--- src/rtl/tmp2_bcd.sv ---
// tmp2_bcd: converts a raw ADT7420 temperature word (value/128 degC) into
// sign-magnitude decimal: 3 BCD integer digits and 4 truncated BCD
// fraction digits. The integer part uses a 9-step double dabble and the
// fraction part uses 4 multiply-by-10 steps, so each conversion takes
// 14 cycles from the accepting edge to the valid_o pulse.
module tmp2_bcd (
  input  logic        clk,
  input  logic        rst,
  input  logic        valid_i,
  input  logic [15:0] temperature_i,
  input  logic        resolution_i,
  output logic        busy,
  output logic        valid_o,
  output logic        sign_o,
  output logic [11:0] int_bcd_o,
  output logic [15:0] frac_bcd_o,
  output logic        overrun_o
);

  typedef enum logic [1:0] {IDLE, INT, FRAC, DONE} state_t;

  state_t      state;
  logic        sign_reg;
  logic [8:0]  int_src;   // integer magnitude, consumed MSB first
  logic [11:0] int_acc;   // BCD integer accumulator
  logic [6:0]  frac_rem;  // remaining fraction numerator (over 128)
  logic [15:0] frac_acc;  // BCD fraction accumulator
  logic [3:0]  step;

  logic [15:0] word_masked;
  logic [15:0] mag;
  logic [7:0]  int_adj;
  logic [11:0] int_next;
  logic [10:0] frac_prod;
  logic [15:0] frac_next;

  // In 13-bit mode the low three bits are flags, not temperature data.
  // Two's-complement negation of 0x8000 wraps to 0x8000, which is the
  // correct unsigned magnitude.
  always_comb begin
    word_masked = resolution_i ? temperature_i : {temperature_i[15:3], 3'b000};
    mag         = word_masked[15] ? (~word_masked + 16'd1) : word_masked;
  end

  // Add-3 correction for the units and tens digits. The hundreds digit
  // tops out at 2 (largest magnitude is 256) and never needs correcting.
  genvar gi;
  generate
    for (gi = 0; gi < 2; gi++) begin : g_dabble
      assign int_adj[gi*4 +: 4] = (int_acc[gi*4 +: 4] >= 4'd5) ?
                                  int_acc[gi*4 +: 4] + 4'd3 :
                                  int_acc[gi*4 +: 4];
    end
  endgenerate

  // Shift the corrected accumulator left, pulling in the next source bit.
  always_comb begin
    int_next = {int_acc[10:8], int_adj, int_src[8]};
  end

  // One decimal fraction digit per step: the integer part of rem*10/128.
  always_comb begin
    frac_prod = {4'b0000, frac_rem} * 11'd10;
    frac_next = {frac_acc[11:0], frac_prod[10:7]};
  end

  // Conversion FSM with registered result, status and strobe outputs.
  always_ff @(posedge clk or posedge rst) begin
    if (rst) begin
      state      <= IDLE;
      sign_reg   <= 1'b0;
      int_src    <= '0;
      int_acc    <= '0;
      frac_rem   <= '0;
      frac_acc   <= '0;
      step       <= '0;
      busy       <= 1'b0;
      valid_o    <= 1'b0;
      sign_o     <= 1'b0;
      int_bcd_o  <= '0;
      frac_bcd_o <= '0;
      overrun_o  <= 1'b0;
    end else begin
      valid_o <= 1'b0;
      // A strobe arriving while a conversion is in flight is dropped.
      if (valid_i && state != IDLE) begin
        overrun_o <= 1'b1;
      end
      case (state)
        IDLE: begin
          if (valid_i) begin
            sign_reg  <= word_masked[15];
            int_src   <= mag[15:7];
            frac_rem  <= mag[6:0];
            int_acc   <= '0;
            frac_acc  <= '0;
            step      <= '0;
            overrun_o <= 1'b0;
            busy      <= 1'b1;
            state     <= INT;
          end
        end
        INT: begin
          int_acc <= int_next;
          int_src <= {int_src[7:0], 1'b0};
          if (step == 4'd8) begin
            step  <= '0;
            state <= FRAC;
          end else begin
            step <= step + 4'd1;
          end
        end
        FRAC: begin
          frac_acc <= frac_next;
          frac_rem <= frac_prod[6:0];
          if (step == 4'd3) begin
            // Publish results so they are visible during the DONE cycle.
            step       <= '0;
            sign_o     <= sign_reg;
            int_bcd_o  <= int_acc;
            frac_bcd_o <= frac_next;
            valid_o    <= 1'b1;
            state      <= DONE;
          end else begin
            step <= step + 4'd1;
          end
        end
        DONE: begin
          busy  <= 1'b0;
          state <= IDLE;
        end
        default: begin
          busy  <= 1'b0;
          state <= IDLE;
        end
      endcase
    end
  end

endmodule

--- config.mk ---
export PLATFORM = asap7
export DESIGN_NAME = tmp2_bcd
export DESIGN_NICKNAME = d
export VERILOG_FILES = /design/src/rtl/tmp2_bcd.sv
export SDC_FILE = /design/constraint.sdc
export NUM_CORES = 1
export LEC_CHECK = 0
export BUFFER_PORTS_ARGS = -buffer_cell BUFx4_ASAP7_75t_R
export CAP_MARGIN = 10
export CORE_UTILIZATION = 25
export CORNER = TC
export DETAILED_ROUTE_END_ITERATION = 7
export MAX_ROUTING_LAYER = M5
export PLACE_DENSITY_LB_ADDON = 0.05
export SYNTH_ARGS = -nofsm -noshare
export SYNTH_HDL_FRONTEND = slang
export SYNTH_SLANG_ARGS = --single-unit
--- constraint.sdc ---
# times in ps, capacitances in fF
create_clock -name clk -period 970 [get_ports clk]
set_input_delay 97 -clock clk [delete_from_list [all_inputs] [get_ports clk]]
set_output_delay 97 -clock clk [all_outputs]
set_load 0.5 [all_outputs]
======== Word level (Yosys, flattened, before mapping) ========
Cells that the tools add are included.
cells by class
  add/subtract/negate cells ............... 4
  $mul .................................... 1
  magnitude comparators ................... 2
  eq/ne operators ......................... 8
  multiplexer cells ....................... 27
  bitwise operators ....................... 1
  reductions and logical operators ........ 14
operators by type and width
  operator                                                                              number
  12-bit one-hot mux with 2 select lines                                                2
  12-bit two-way mux                                                                    2
  4-bit two-way mux                                                                     5
  9-bit one-hot mux with 2 select lines                                                 1
  16-bit by 1-bit adder with 16-bit output (second input constant)                      1
  16-bit two-way mux                                                                    1
  16-bit NOT                                                                            1
  7-bit one-hot mux with 2 select lines                                                 1
  4-bit one-hot mux with 3 select lines                                                 1
  2-bit AND reduction                                                                   6
  7-bit by 3-bit multiplier with 10-bit output (second input constant)                  1
  9-bit two-way mux                                                                     1
  4-bit by 2-bit adder with 4-bit output (second input constant)                        2
  4-bit by 3-bit greater-or-equal comparator with 1-bit output (second input constant)  2
  2-bit one-hot mux with 4 select lines                                                 1
  2-bit nonzero test                                                                    4
  7-bit two-way mux                                                                     1
  1-bit two-way mux                                                                     6
  2-bit two-way mux                                                                     3
  2-bit != test (second input constant)                                                 3
  4-bit by 1-bit adder with 4-bit output (second input constant)                        1
  2-bit == test (second input constant)                                                 2
  4-bit by 2-bit == test with 1-bit output (second input constant)                      1
  4-bit == test (second input constant)                                                 1
  7 further kinds                                                                       7
storage, ports and cells
  register bits after elaboration ......... 79
  input port bits ......................... 20
  output and inout port bits .............. 32
  logic and storage cells ................. 70

======== Logic depth before layout (Yosys ltp) ========
Gate-level depths: netlist of run 1.
  word-level depth ........................ 6
  gate-level depth with buffers ........... 10
  gate-level depth less buffers ........... 7

======== Least setup slack after synthesis of run 1 ========
OpenSTA, ideal clock, no wires.
  kind .................................... flip-flop to flip-flop
  start ................................... register frac_rem[3]
  end ..................................... register frac_bcd_o[0]
  setup time .............................. 19.1 ps
  arrival ................................. 342.1 ps
  data required time ...................... 950.9 ps
  setup slack ............................. 608.9 ps
  cell stages (with the launch flop) ...... 10
  buffers on the path ..................... 3
  period minus slack after synthesis ...... 361.1 ps
  cells stage by stage .................... DFFASRHQNx1 -> BUFx3 -> BUFx2 -> INVx1 -> FAx1 -> BUFx2 -> OR4x1 -> AOI211x1 -> AND3x1 -> OA31x2
between the ends
  longest elaborated chain between the ends .. 1
ends and longest elaborated chain
  what                                          line  text
  from (decl)                                   26    logic [6:0] frac_rem;
  from (signal assigned)                        94    frac_rem <= mag[6:0];
  from (signal assigned)                        115   frac_rem <= frac_prod[6:0];
  7-bit by 3-bit multiplier with 10-bit output  63    frac_prod = {4'b0000, frac_rem} * 11'd10;
  to (signal assigned)                          121   frac_bcd_o <= frac_next;
  to (decl)                                     16    output logic [15:0] frac_bcd_o,
Every way passes these cells.
A chain may end at the register's enable or synchronous reset.

======== Worst setup path after layout of run 1 ========
Ends and elaborated chain as after synthesis.

==> out/metrics.yaml, run 1 <==
worst_setup_path:
  worst_path_dominant_cell_family: "adder cells"
  critical_path_peak_fanout: 14
  worstPathRequired_ps: 1023
  worst_r2r_endpoint: "frac_bcd_o[0]"
  reg2reg_slack_ps: 490
  critPathLaunchType: "flip-flop"
  ff2ff_path_depth: 7
  setup.worst_path.start: "frac_rem[3]"
  critPathMaxStageDelay_ps: 137
  worst_ep_arrival_time_ps: 533
  timing.critical_path.cells: "INVx1 -> FAx1 -> NOR3x1 -> AND4x1 -> AOI211x1 -> AND3x1 -> OA31x2"
  crit_reg_reg_startpoint: "frac_rem[3]"
  critPathCapture: "frac_bcd_o[0]"
  path_buf_inv: 1
  cp-end-kind: "flip-flop"
  path_depth: 7
  crit_path_top_delay_cell: "FAx1"
  timing.setup.critical_path_class: "flip-flop to flip-flop"
cells_and_area:
  post_route_cells_drive_above_1_share_pct: 31.5
  filler_cell_count: 1230
  seq_area_um2: 29.9
  syn2layout_area_growth_pct: 17.0
  largest_register: "frac_bcd_o"
  multi_input_area_um2: 29.8
  net_count_of_the_finished_layout: 566
  largest_reg_flops: 16
  inserted_diodes: 0
  fin_util_pct: 29.7
clock_tree:
  tritoncts.num_buffers: 9
  clk_pin_slew_worst_paths_ps: 28
  cts_max_level: 3
  numClockSinks: 79
  post-cts-setup-buffer-count: 0
  postCtsHoldBufs: 0
  clk_latency_ps: 66
  largest_buffer_count_on_any_clock_path: 2
  cts_tree: "done"
  ctsResizeCount: 0
  clock-root-buffer: "BUFx4"
sta:
  finalSetupTns_ps: 0
  fin_crit_sh_pct: 49.5
  finalCriticalPeriod_ps: 480
  fin_worst_skew_ps: 4.84
  setup-violations-final: 0
  slew_headroom_pct: 33.1
  pins_over_slew_limit: 0
  fmax_ghz: 2.08
  finalHoldViolCount: 0
  worst_slew_pin_slew_ps: 214
  grt_setup_unrepaired: "false"
synth:
  post-synth-top-count-cell: "DFFASRHQNx1"
  synth_sequential_area_ratio_pct: 46.1
  postSynthCellCount: 437
  synth_largest_type_area_fraction_pct: 46.1
  netlist_top_cells_count: "79 x DFFASRHQNx1, 52 x OA21x2, 50 x INVx1, 41 x NAND2x1, 26 x AO21x1"
  yosys.area.top_type: "DFFASRHQNx1"
  synthArstFlopShare_pct: 100
  synth.cell_area_um2: 64.9
  synth-warning-count: 1
  syn-mean-instance-area_um2: 0.149
  ys_types: 38
  ys_ff_latch: 79
  post_synth_main_area_contributors: "DFFASRHQNx1 46%, OA21x2 8.2%, NAND2x1 5.5%, OAI22x1 5.4%, XNOR2x2 3.7%"
  synth_top_flop_cell: "DFFASRHQNx1"
floorplanning:
  chipHeight_um: 18.1
  num_rows: 59
  die-area_um2: 328
  io-pin-count: 52
  floorplan.initialDensity_pct: 25.4
  coreArea_um2: 255
  die_width_um: 18.1
global_routing:
  grt_util_all_layers_pct: 6.45
  vias_in_the_first_global_route: 3918
  grt_first_pass_wirelength_um: 2050
  largest_net_degree_at_the_start_of_global_routing: 47
  overflow: 0
placement:
  buffer_ports.inserted: 51
  finalWeightedCongestion: 0.577
  place.detailed.hpwl_um: 880
route:
  drt_wl_total_um: 1300
  final_antenna_net_count: 0
  routed-via-count: 4240
  routed_wire_length_per_instance_um: 1.94
  via_per_inst: 6.35
  route.detailed.drc: 0
  first_iter_violations: 84
  detail_route.first_pass.iterations: 3
power_and_ir_drop:
  total_leakage_power_nw: 49.0
  design_power_total_uw: 490
  p_per_area_nw_per_um2: 6450
  vdd_ir_drop_max_v: 0.00125
hold_path:
  hold_path_class: "flip-flop to flip-flop"
status:
  run_status: "finished, final reports clean"
job:
  cap_violations: 0
[area by class of cell]
class	instances	share of cell area [%]
tie cells	79	4.55
inverters	51	2.98
flip-flops and latches	79	39.4
clock inverters	6	0.710
multi-input cells	272	39.3
repair buffers	53	7.08
well taps	118	4.53
clock buffers	10	1.44
[through the flow]
| step | setup WS, ps | cells | cell area [µm²] | hold WS (ps) |
|---|---|---|---|---|
| after global placement | 506 | 652 | 74.3 | 57.3 |
| final | 490 | 668 | 75.9 | 51.8 |
| after CTS | 495 | 668 | 75.9 | 52.4 |
| after floorplan | 609 | 515 | 68.4 | 55.4 |
| after detailed placement | 499 | 652 | 74.3 | 57.3 |
| after global routing | 478 | 668 | 75.9 | 55.1 |
[worst register-to-register path, stage delays in order (launching register included)]
cell         delay (ps)
DFFASRHQNx1         112
INVx1                41
FAx1                137
NOR3x1               56
AND4x1               32
AOI211x1             30
AND3x1               32
OA31x2               27
[cells in the final DEF, fill, tap and decap left out, types with 3 or more instances in the layout]
| cell type | n |
|---|---|
| OR4x1 | 7 |
| XOR2x2 | 7 |
| OAI22x1 | 24 |
| AND4x1 | 5 |
| OA21x2 | 52 |
| AND2x2 | 8 |
| AOI22x1 | 4 |
| INVx1 | 49 |
| NAND2x1 | 41 |
| AOI21x1 | 6 |
| OR5x1 | 3 |
| AND3x1 | 6 |
| BUFx4 | 60 |
| OR3x1 | 19 |
| XNOR2x2 | 15 |
| OR2x2 | 7 |
| NOR2x1 | 6 |
| OA211x2 | 6 |
| OAI21x1 | 11 |
| TIEHIx1 | 79 |
| AO21x1 | 26 |
| DFFASRHQNx1 | 79 |
| AO32x1 | 6 |
[kinds of logic after synthesis]
group	after synthesis	share of synthesized area [%]
flip-flops	79	46.1
AND/OR/NAND/NOR	106	15.1
AO/OA/AOI/OAI	142	24.9
XOR/XNOR	22	5.43
other	1	0.0674
adder cells (fa/ha/maj)	2	0.516
buffers and inverters	85	7.88
[metal layers]
layer	vias up	wire length (µm)	global-route usage [%]
M6	0	0	-
M3	121	589	8.82
M4	30	53	1.23
M2	2471	622	12.5
M5	0	34	1.82
M1	1618	-	-
M7	-	0	-
[report_power, final]
part	internal, mW	switching [mW]
clock	0.0234	0.0379
combinational	0.125	0.112
sequential	0.143	0.0471
[worst min path at each step]
stage,cells after the start,slack [ps],end,start
after floorplan,1,55,int_acc[0],int_src[8]
after global placement,1,57,int_acc[0],int_src[8]
after detailed placement,1,57,frac_acc[5],frac_acc[1]
after CTS,1,52,frac_acc[5],frac_acc[1]
after global routing,1,55,frac_acc[5],frac_acc[1]
final,1,52,frac_acc[5],frac_acc[1]
Power figures use the tool's default switching activity.
==> run 2: changes to the inputs <==
==> constraint.sdc (replaced) <==
# times in ps, capacitances in fF
create_clock -name clk -period 459 [get_ports clk]
set_input_delay 45.9 -clock clk [delete_from_list [all_inputs] [get_ports clk]]
set_output_delay 45.9 -clock clk [all_outputs]
set_load 0.5 [all_outputs]
==> out/metrics.yaml, run 2 (synthesis results as in run 1) <==
floorplanning:
  coreArea_um2: 255  # unchanged
  num_rows: 59  # unchanged
  die-area_um2: 328  # unchanged
  chipHeight_um: 18.1  # unchanged
  die_width_um: 18.1  # unchanged
  io-pin-count: 52  # unchanged
  floorplan.initialDensity_pct: 25.4  # unchanged
cells_and_area:
  net_count_of_the_finished_layout: 575  # +1.6%
  fin_util_pct: 30.1  # +0.37 points
  filler_cell_count: 1212  # -1.5%
  largest_reg_flops: 16  # unchanged
  largest_register: "frac_bcd_o"
  inserted_diodes: 0  # unchanged
  syn2layout_area_growth_pct: 18.4
  post_route_cells_drive_above_1_share_pct: 32.6  # +1.1 points
  postLayoutCellArea_um2: 76.9  # +1.2%
  commonest_cells_after_routing_fill_and_taps_aside: "79 x DFFASRHQNx1, 79 x TIEHIx1, 60 x BUFx4, 52 x OA21x2, 49 x INVx1"
  multi_input_area_um2: 29.8  # unchanged
  seq_area_um2: 29.9  # unchanged
  final_cell_count_no_fill: 677  # +1.3%
clock_tree:
  clk_latency_ps: 65  # about the same
  postCtsHoldBufs: 0  # unchanged
  clock-root-buffer: "BUFx4"
  numClockSinks: 79  # unchanged
  largest_buffer_count_on_any_clock_path: 2  # unchanged
  post-cts-setup-buffer-count: 0  # unchanged
  ctsResizeCount: 0  # unchanged
  clk_pin_slew_worst_paths_ps: 26  # -2 ps
  cts_tree: "done"
  tritoncts.num_buffers: 9  # unchanged
  cts_max_level: 3  # unchanged
route:
  routed_wire_length_per_instance_um: 1.95  # +0.19%
  detail_route.first_pass.iterations: 4  # +1
  via_per_inst: 6.30  # -0.82%
  drt_wl_total_um: 1320  # +1.5%
  first_iter_violations: 97  # +15%
  final_antenna_net_count: 0  # unchanged
  route.detailed.drc: 0  # unchanged
  routed-via-count: 4262  # +0.52%
sta:
  finalHoldViolCount: 0  # unchanged
  pins_over_slew_limit: 0  # unchanged
  fmax_ghz: 2.40  # +15%
  fin_crit_sh_pct: 90.8  # +41 points
  worst_slew_pin_slew_ps: 213  # -1.55 ps
  final_worst_setup_slack_ps: 42.0  # -448 ps
  slew_headroom_pct: 33.6  # +0.48 points
  finalCriticalPeriod_ps: 417  # -63.1 ps
  finalSetupTns_ps: 0  # unchanged
  setup-violations-final: 0  # unchanged
  fin_worst_skew_ps: 4.19  # -0.649 ps
  grt_setup_unrepaired: "false"
  fin_worst_hold_slack_ps: 11.5  # -40.4 ps
power_and_ir_drop:
  design_power_total_mw: 1.05  # +120%
  total_leakage_power_nw: 50.5  # +3.1%
  vdd_ir_drop_max_v: 0.00295  # +140%
  p_per_area_nw_per_um2: 13700  # +110%
worst_setup_path:
  cp-end-kind: "flip-flop"
  critPathLaunchType: "flip-flop"
  critical_path_peak_fanout: 8  # -6
  worst_ep_arrival_time_ps: 468  # -65 ps
  critPathMaxStageDelay_ps: 135  # -2 ps
  crit_path_top_delay_cell: "FAx1"
  worstPathRequired_ps: 510  # -512 ps
  ff2ff_path_depth: 7  # unchanged
  timing.setup.critical_path_class: "flip-flop to flip-flop"
  timing.critical_path.cells: "INVx1 -> FAx1 -> NOR3x1 -> AND4x1 -> AOI211x1 -> AND3x1 -> OA31x2"
placement:
  place.detailed.instances: 661  # +1.4%
  placedInstanceArea_um2: 75.2  # +1.1%
  buffer_ports.inserted: 51  # unchanged
  place.detailed.hpwl_um: 930  # +5.6%
  setup_ws_pre_cts_ps: 45.8  # -453 ps
  finalWeightedCongestion: 0.555  # -3.9%
job:
  cap_violations: 0  # unchanged
global_routing:
  vias_in_the_first_global_route: 4018  # +2.6%
  overflow: 0  # unchanged
  grt_util_all_layers_pct: 6.65  # +0.20 points
  grt_first_pass_wirelength_um: 2120  # +3.6%
  largest_net_degree_at_the_start_of_global_routing: 44  # -6.4%
hold_path:
  hold_path_class: "primary input to flip-flop"
  hold_depth: 2  # +1
status:
  run_status: "finished, final reports clean"
-- run 2: worst max-delay path: cells and delay by family, from the launching register on --
| family | cells | cell delay (ps) |
|---|---|---|
| AO/OA/AOI/OAI | 2 | 58 |
| adder cells (fa/ha/maj) | 1 | 135 |
| buffers and inverters | 1 | 27 |
| flip-flops | 1 | 64 |
| AND/OR/NAND/NOR | 3 | 118 |
-- run 2: worst paths after layout --
check / startpoint / endpoint / slack (ps)
setup / recovery: frac_rem[5] / frac_bcd_o[0] / 42
hold / removal: resolution_i / frac_rem[0] / 11
setup reg to reg: frac_rem[5] / frac_bcd_o[0] / 42
hold reg to reg: frac_acc[1] / frac_acc[5] / 56
max in group asynchronous: rst / int_src[2] / 317
min in group asynchronous: rst / frac_bcd_o[15] / 29
-- run 2: final cells by class --
type                       count  share of cell area [%]
clock inverter                 4                   0.417
clock buffer                  12                    1.82
inverter                      51                    2.94
tie                           79                    4.49
sequential                    79                    39.0
multi-input combinational    272                    38.8
timing repair buffer          62                    8.10
tap                          118                    4.48
-- run 2: metal layers --
| layer | track usage (%) | vias up | routed length (µm) |
|---|---|---|---|
| M1 | - | 1636 | - |
| M4 | 1.35 | 39 | 60 |
| M3 | 9.11 | 164 | 591 |
| M6 | - | 0 | 0 |
| M7 | - | - | 0 |
| M5 | 1.64 | 0 | 37 |
| M2 | 13.1 | 2423 | 630 |
-- run 2: power by group --
group          internal (mW)  total [mW]  leakage (nW)  switching [mW]
logic                  0.275       0.542          35.7           0.267
clock network         0.0596       0.135          2.11          0.0752
registers              0.303       0.378          12.7          0.0755
total                  0.637        1.05          50.5           0.417
==> run 3: changes to the inputs <==
--- a/config.mk
+++ b/config.mk
@@ -5,7 +5,8 @@
 export SDC_FILE = /design/constraint.sdc
 export NUM_CORES = 1
 export LEC_CHECK = 0
-export BUFFER_PORTS_ARGS = -buffer_cell BUFx4_ASAP7_75t_R
+export ABC_AREA = 1
+export BUFFER_PORTS_ARGS = -buffer_cell BUFx2_ASAP7_75t_R
 export CAP_MARGIN = 10
 export CORE_UTILIZATION = 25
 export CORNER = TC
==> out/metrics.yaml, run 3 <==
sta:
  fmax_ghz: 2.84  # +19%
  setup-violations-final: 0  # unchanged
  slew_headroom_pct: 35.0  # +1.4 points
  grt_setup_unrepaired: "false"
  worst_slew_pin_slew_ps: 208  # -4.51 ps
  finalSetupTns_ps: 0  # unchanged
  pins_over_slew_limit: 0  # unchanged
  fin_worst_hold_slack_ps: 6.80  # -4.69 ps
  finalHoldViolCount: 0  # unchanged
  fin_crit_sh_pct: 76.6  # -14 points
  final_worst_setup_slack_ps: 107  # +65.2 ps
  fin_worst_skew_ps: 4.48  # +0.284 ps
  finalCriticalPeriod_ps: 352  # -65.2 ps
synth:
  yosys.area.top_type: "DFFASRHQNx1"
  post-synth-top-count-cell: "INVx1"
  ys_types: 34  # -11%
  post_synth_main_area_contributors: "DFFASRHQNx1 47%, AO21x1 6.5%, NOR2x1 6.5%, INVx1 6.1%, OAI21x1 5.5%"
  synth_largest_type_area_fraction_pct: 46.7  # +0.56 points
  synth.cell_area_um2: 64.2  # -1.2%
  ys_ff_latch: 79  # unchanged
  netlist_top_cells_count: "90 x INVx1, 79 x DFFASRHQNx1, 48 x AO21x1, 48 x NOR2x1, 34 x NAND2x1"
  synth_top_flop_cell: "DFFASRHQNx1"
  synth_sequential_area_ratio_pct: 46.7  # +0.56 points
  synthArstFlopShare_pct: 100  # unchanged
  synth-warning-count: 1  # unchanged
  postSynthCellCount: 461  # +5.5%
  syn-mean-instance-area_um2: 0.139  # -6.3%
placement:
  place.detailed.hpwl_um: 907  # -2.4%
  buffer_ports.inserted: 51  # unchanged
  finalWeightedCongestion: 0.547  # -1.4%
  setup_ws_pre_cts_ps: 109  # +63.1 ps
route:
  drt_wl_total_um: 1260  # -4.3%
  final_antenna_net_count: 0  # unchanged
  routed-via-count: 4116  # -3.4%
  route.detailed.drc: 0  # unchanged
  detail_route.first_pass.iterations: 4  # unchanged
  via_per_inst: 5.81  # -7.8%
  routed_wire_length_per_instance_um: 1.78  # -8.6%
  first_iter_violations: 102  # +5.2%
power_and_ir_drop:
  comb_power_share_pct: 51.6  # +0.3 points
  total_leakage_power_nw: 47.8  # -5.5%
  share_seq_of_total_power_pct: 33.5  # -2.4 points
  clkPwrFrac_pct: 15.0  # +2.2 points
  vdd_ir_drop_max_v: 0.00239  # -19%
  power_switching_uw: 407  # -2.6%
  p_per_area_nw_per_um2: 12800  # -6.7%
  netSwitchingFraction_pct: 42.2  # +2.6 points
  power_report.internal_total_uw: 558  # -12%
  design_power_total_uw: 965  # -8.5%
clock_tree:
  cts_tree: "done"
  tritoncts.num_buffers: 9  # unchanged
  clk_latency_ps: 64  # about the same
  largest_buffer_count_on_any_clock_path: 2  # unchanged
  ctsResizeCount: 0  # unchanged
  postCtsHoldBufs: 0  # unchanged
  clk_pin_slew_worst_paths_ps: 25  # about the same
  clock-root-buffer: "BUFx4"
  numClockSinks: 79  # unchanged
  cts_max_level: 3  # unchanged
  post-cts-setup-buffer-count: 0  # unchanged
cells_and_area:
  inserted_diodes: 0  # unchanged
  mostFrequentLayoutCell: "INVx1"
  largest_reg_flops: 16  # unchanged
  syn2layout_area_growth_pct: 17.4
  largest_register: "frac_bcd_o"
  commonest_cells_after_routing_fill_and_taps_aside: "89 x INVx1, 79 x DFFASRHQNx1, 79 x TIEHIx1, 53 x BUFx2"
  post_route_cells_drive_above_1_share_pct: 21.0  # -12 points
  fin_util_pct: 29.6  # -0.51 points
  net_count_of_the_finished_layout: 607  # +5.6%
floorplanning:
  floorplan.initialDensity_pct: 25.2  # -0.22 points
  num_rows: 59  # unchanged
  die-area_um2: 325  # -1.1%
  coreArea_um2: 255  # -0.34%
  die_width_um: 18.0  # -0.53%
  chipHeight_um: 18.0  # -0.53%
  io-pin-count: 52  # unchanged
worst_setup_path:
  worstPathRequired_ps: 507  # -4 ps
  worst_ep_arrival_time_ps: 399  # -69 ps
  cp-end-kind: "flip-flop"
  critical_path_peak_fanout: 59  # +51
  timing.setup.critical_path_class: "flip-flop to flip-flop"
  critPathLaunchType: "flip-flop"
hold_path:
  hold_path_class: "primary input to flip-flop"
global_routing:
  grt_util_all_layers_pct: 6.45  # -0.20 points
  overflow: 0  # unchanged
  largest_net_degree_at_the_start_of_global_routing: 60  # +36%
  grt_first_pass_wirelength_um: 2060  # -3.2%
  vias_in_the_first_global_route: 3967  # -1.3%
job:
  cap_violations: 0  # unchanged
status:
  run_status: "finished, final reports clean"
[run 3: cell count changes in the layout (fill, tap and decap cells not counted), sizes merged, moves of 16 or more]
cell / previous run / this run
OA21: 52 / 10
AO21: 27 / 48
OAI21: 11 / 30
AO32: 6 / 22
OAI22: 24 / 4
NOR2: 7 / 51
INV: 55 / 98
[run 3: area by class of cell]
cell class                      instances  area (µm²)
Multi-Input combinational cell        267        28.3
Tap cell                              118        3.44
Timing Repair Buffer                   53        3.95
Inverter                               97        4.37
Clock buffer                           15        1.82
Sequential cell                        79        29.9
Fill cell                            1280         179
Tie cell                               79        3.46
Clock inverter                          1      0.0875
[run 3: critical path: stages, from the launching register on]
cell	delay, ps
DFFASRHQNx1	63
INVx1	52
NOR2x2	48
AND2x4	55
NAND2x1	35
OA21x2	27
[run 3: logic make-up (layout without fill, tap and decap cells)]
logic type      after synthesis  count (layout)  share of synthesized area [%]
simple gates                118             118                           17.5
xor+xnor                     18              18                           4.59
flops                        79              79                           46.7
other cells                   1              79                         0.0682
buf+inv                     114             166                           9.23
fa+ha+maj                     1               1                          0.318
compound gates              130             130                           21.7
[run 3: final timing paths]
check / startpoint / endpoint / slack [ps] / depth (start not counted)
setup reg to reg: state[0] / sign_o / 107 / 5
setup / recovery: state[0] / sign_o / 107 / 5
max in group asynchronous: rst / frac_rem[6] / 323 / 3
hold / removal: valid_i / overrun_o / 7 / 2
hold reg to reg: int_src[3] / int_src[3] / 56 / 1
min in group asynchronous: rst / int_bcd_o[2] / 20 / 2
[run 3: layer usage]
metal / track usage, % / routed length, µm / up-vias
M1: - / - / 1633
M2: 12.7 / 623 / 2358
M3: 8.93 / 562 / 94
M4: 1.22 / 41 / 31
M5: 1.59 / 35 / 0
M6: - / 0 / 0
M7: - / 0 / -
[run 3: power groups by stage]
stage / Clock (mW) / Sequential [mW] / Combinational (mW)
6_report: 0.144 / 0.323 / 0.497
5_1_grt: 0.155 / 0.329 / 0.532
4_1_cts: 0.148 / 0.324 / 0.506
3_5_place_dp: 0 / 0.330 / 0.504
3_3_place_gp: 0 / 0.330 / 0.503
2_1_floorplan: 0 / 0.318 / 0.443
[run 3: metrics by stage]
stage / area [µm²] / std cells
floorplan: 67.6 / 539
global placement: 73.4 / 693
detailed placement: 73.4 / 693
CTS: 75.3 / 709
global route: 75.3 / 709
finish: 75.3 / 709
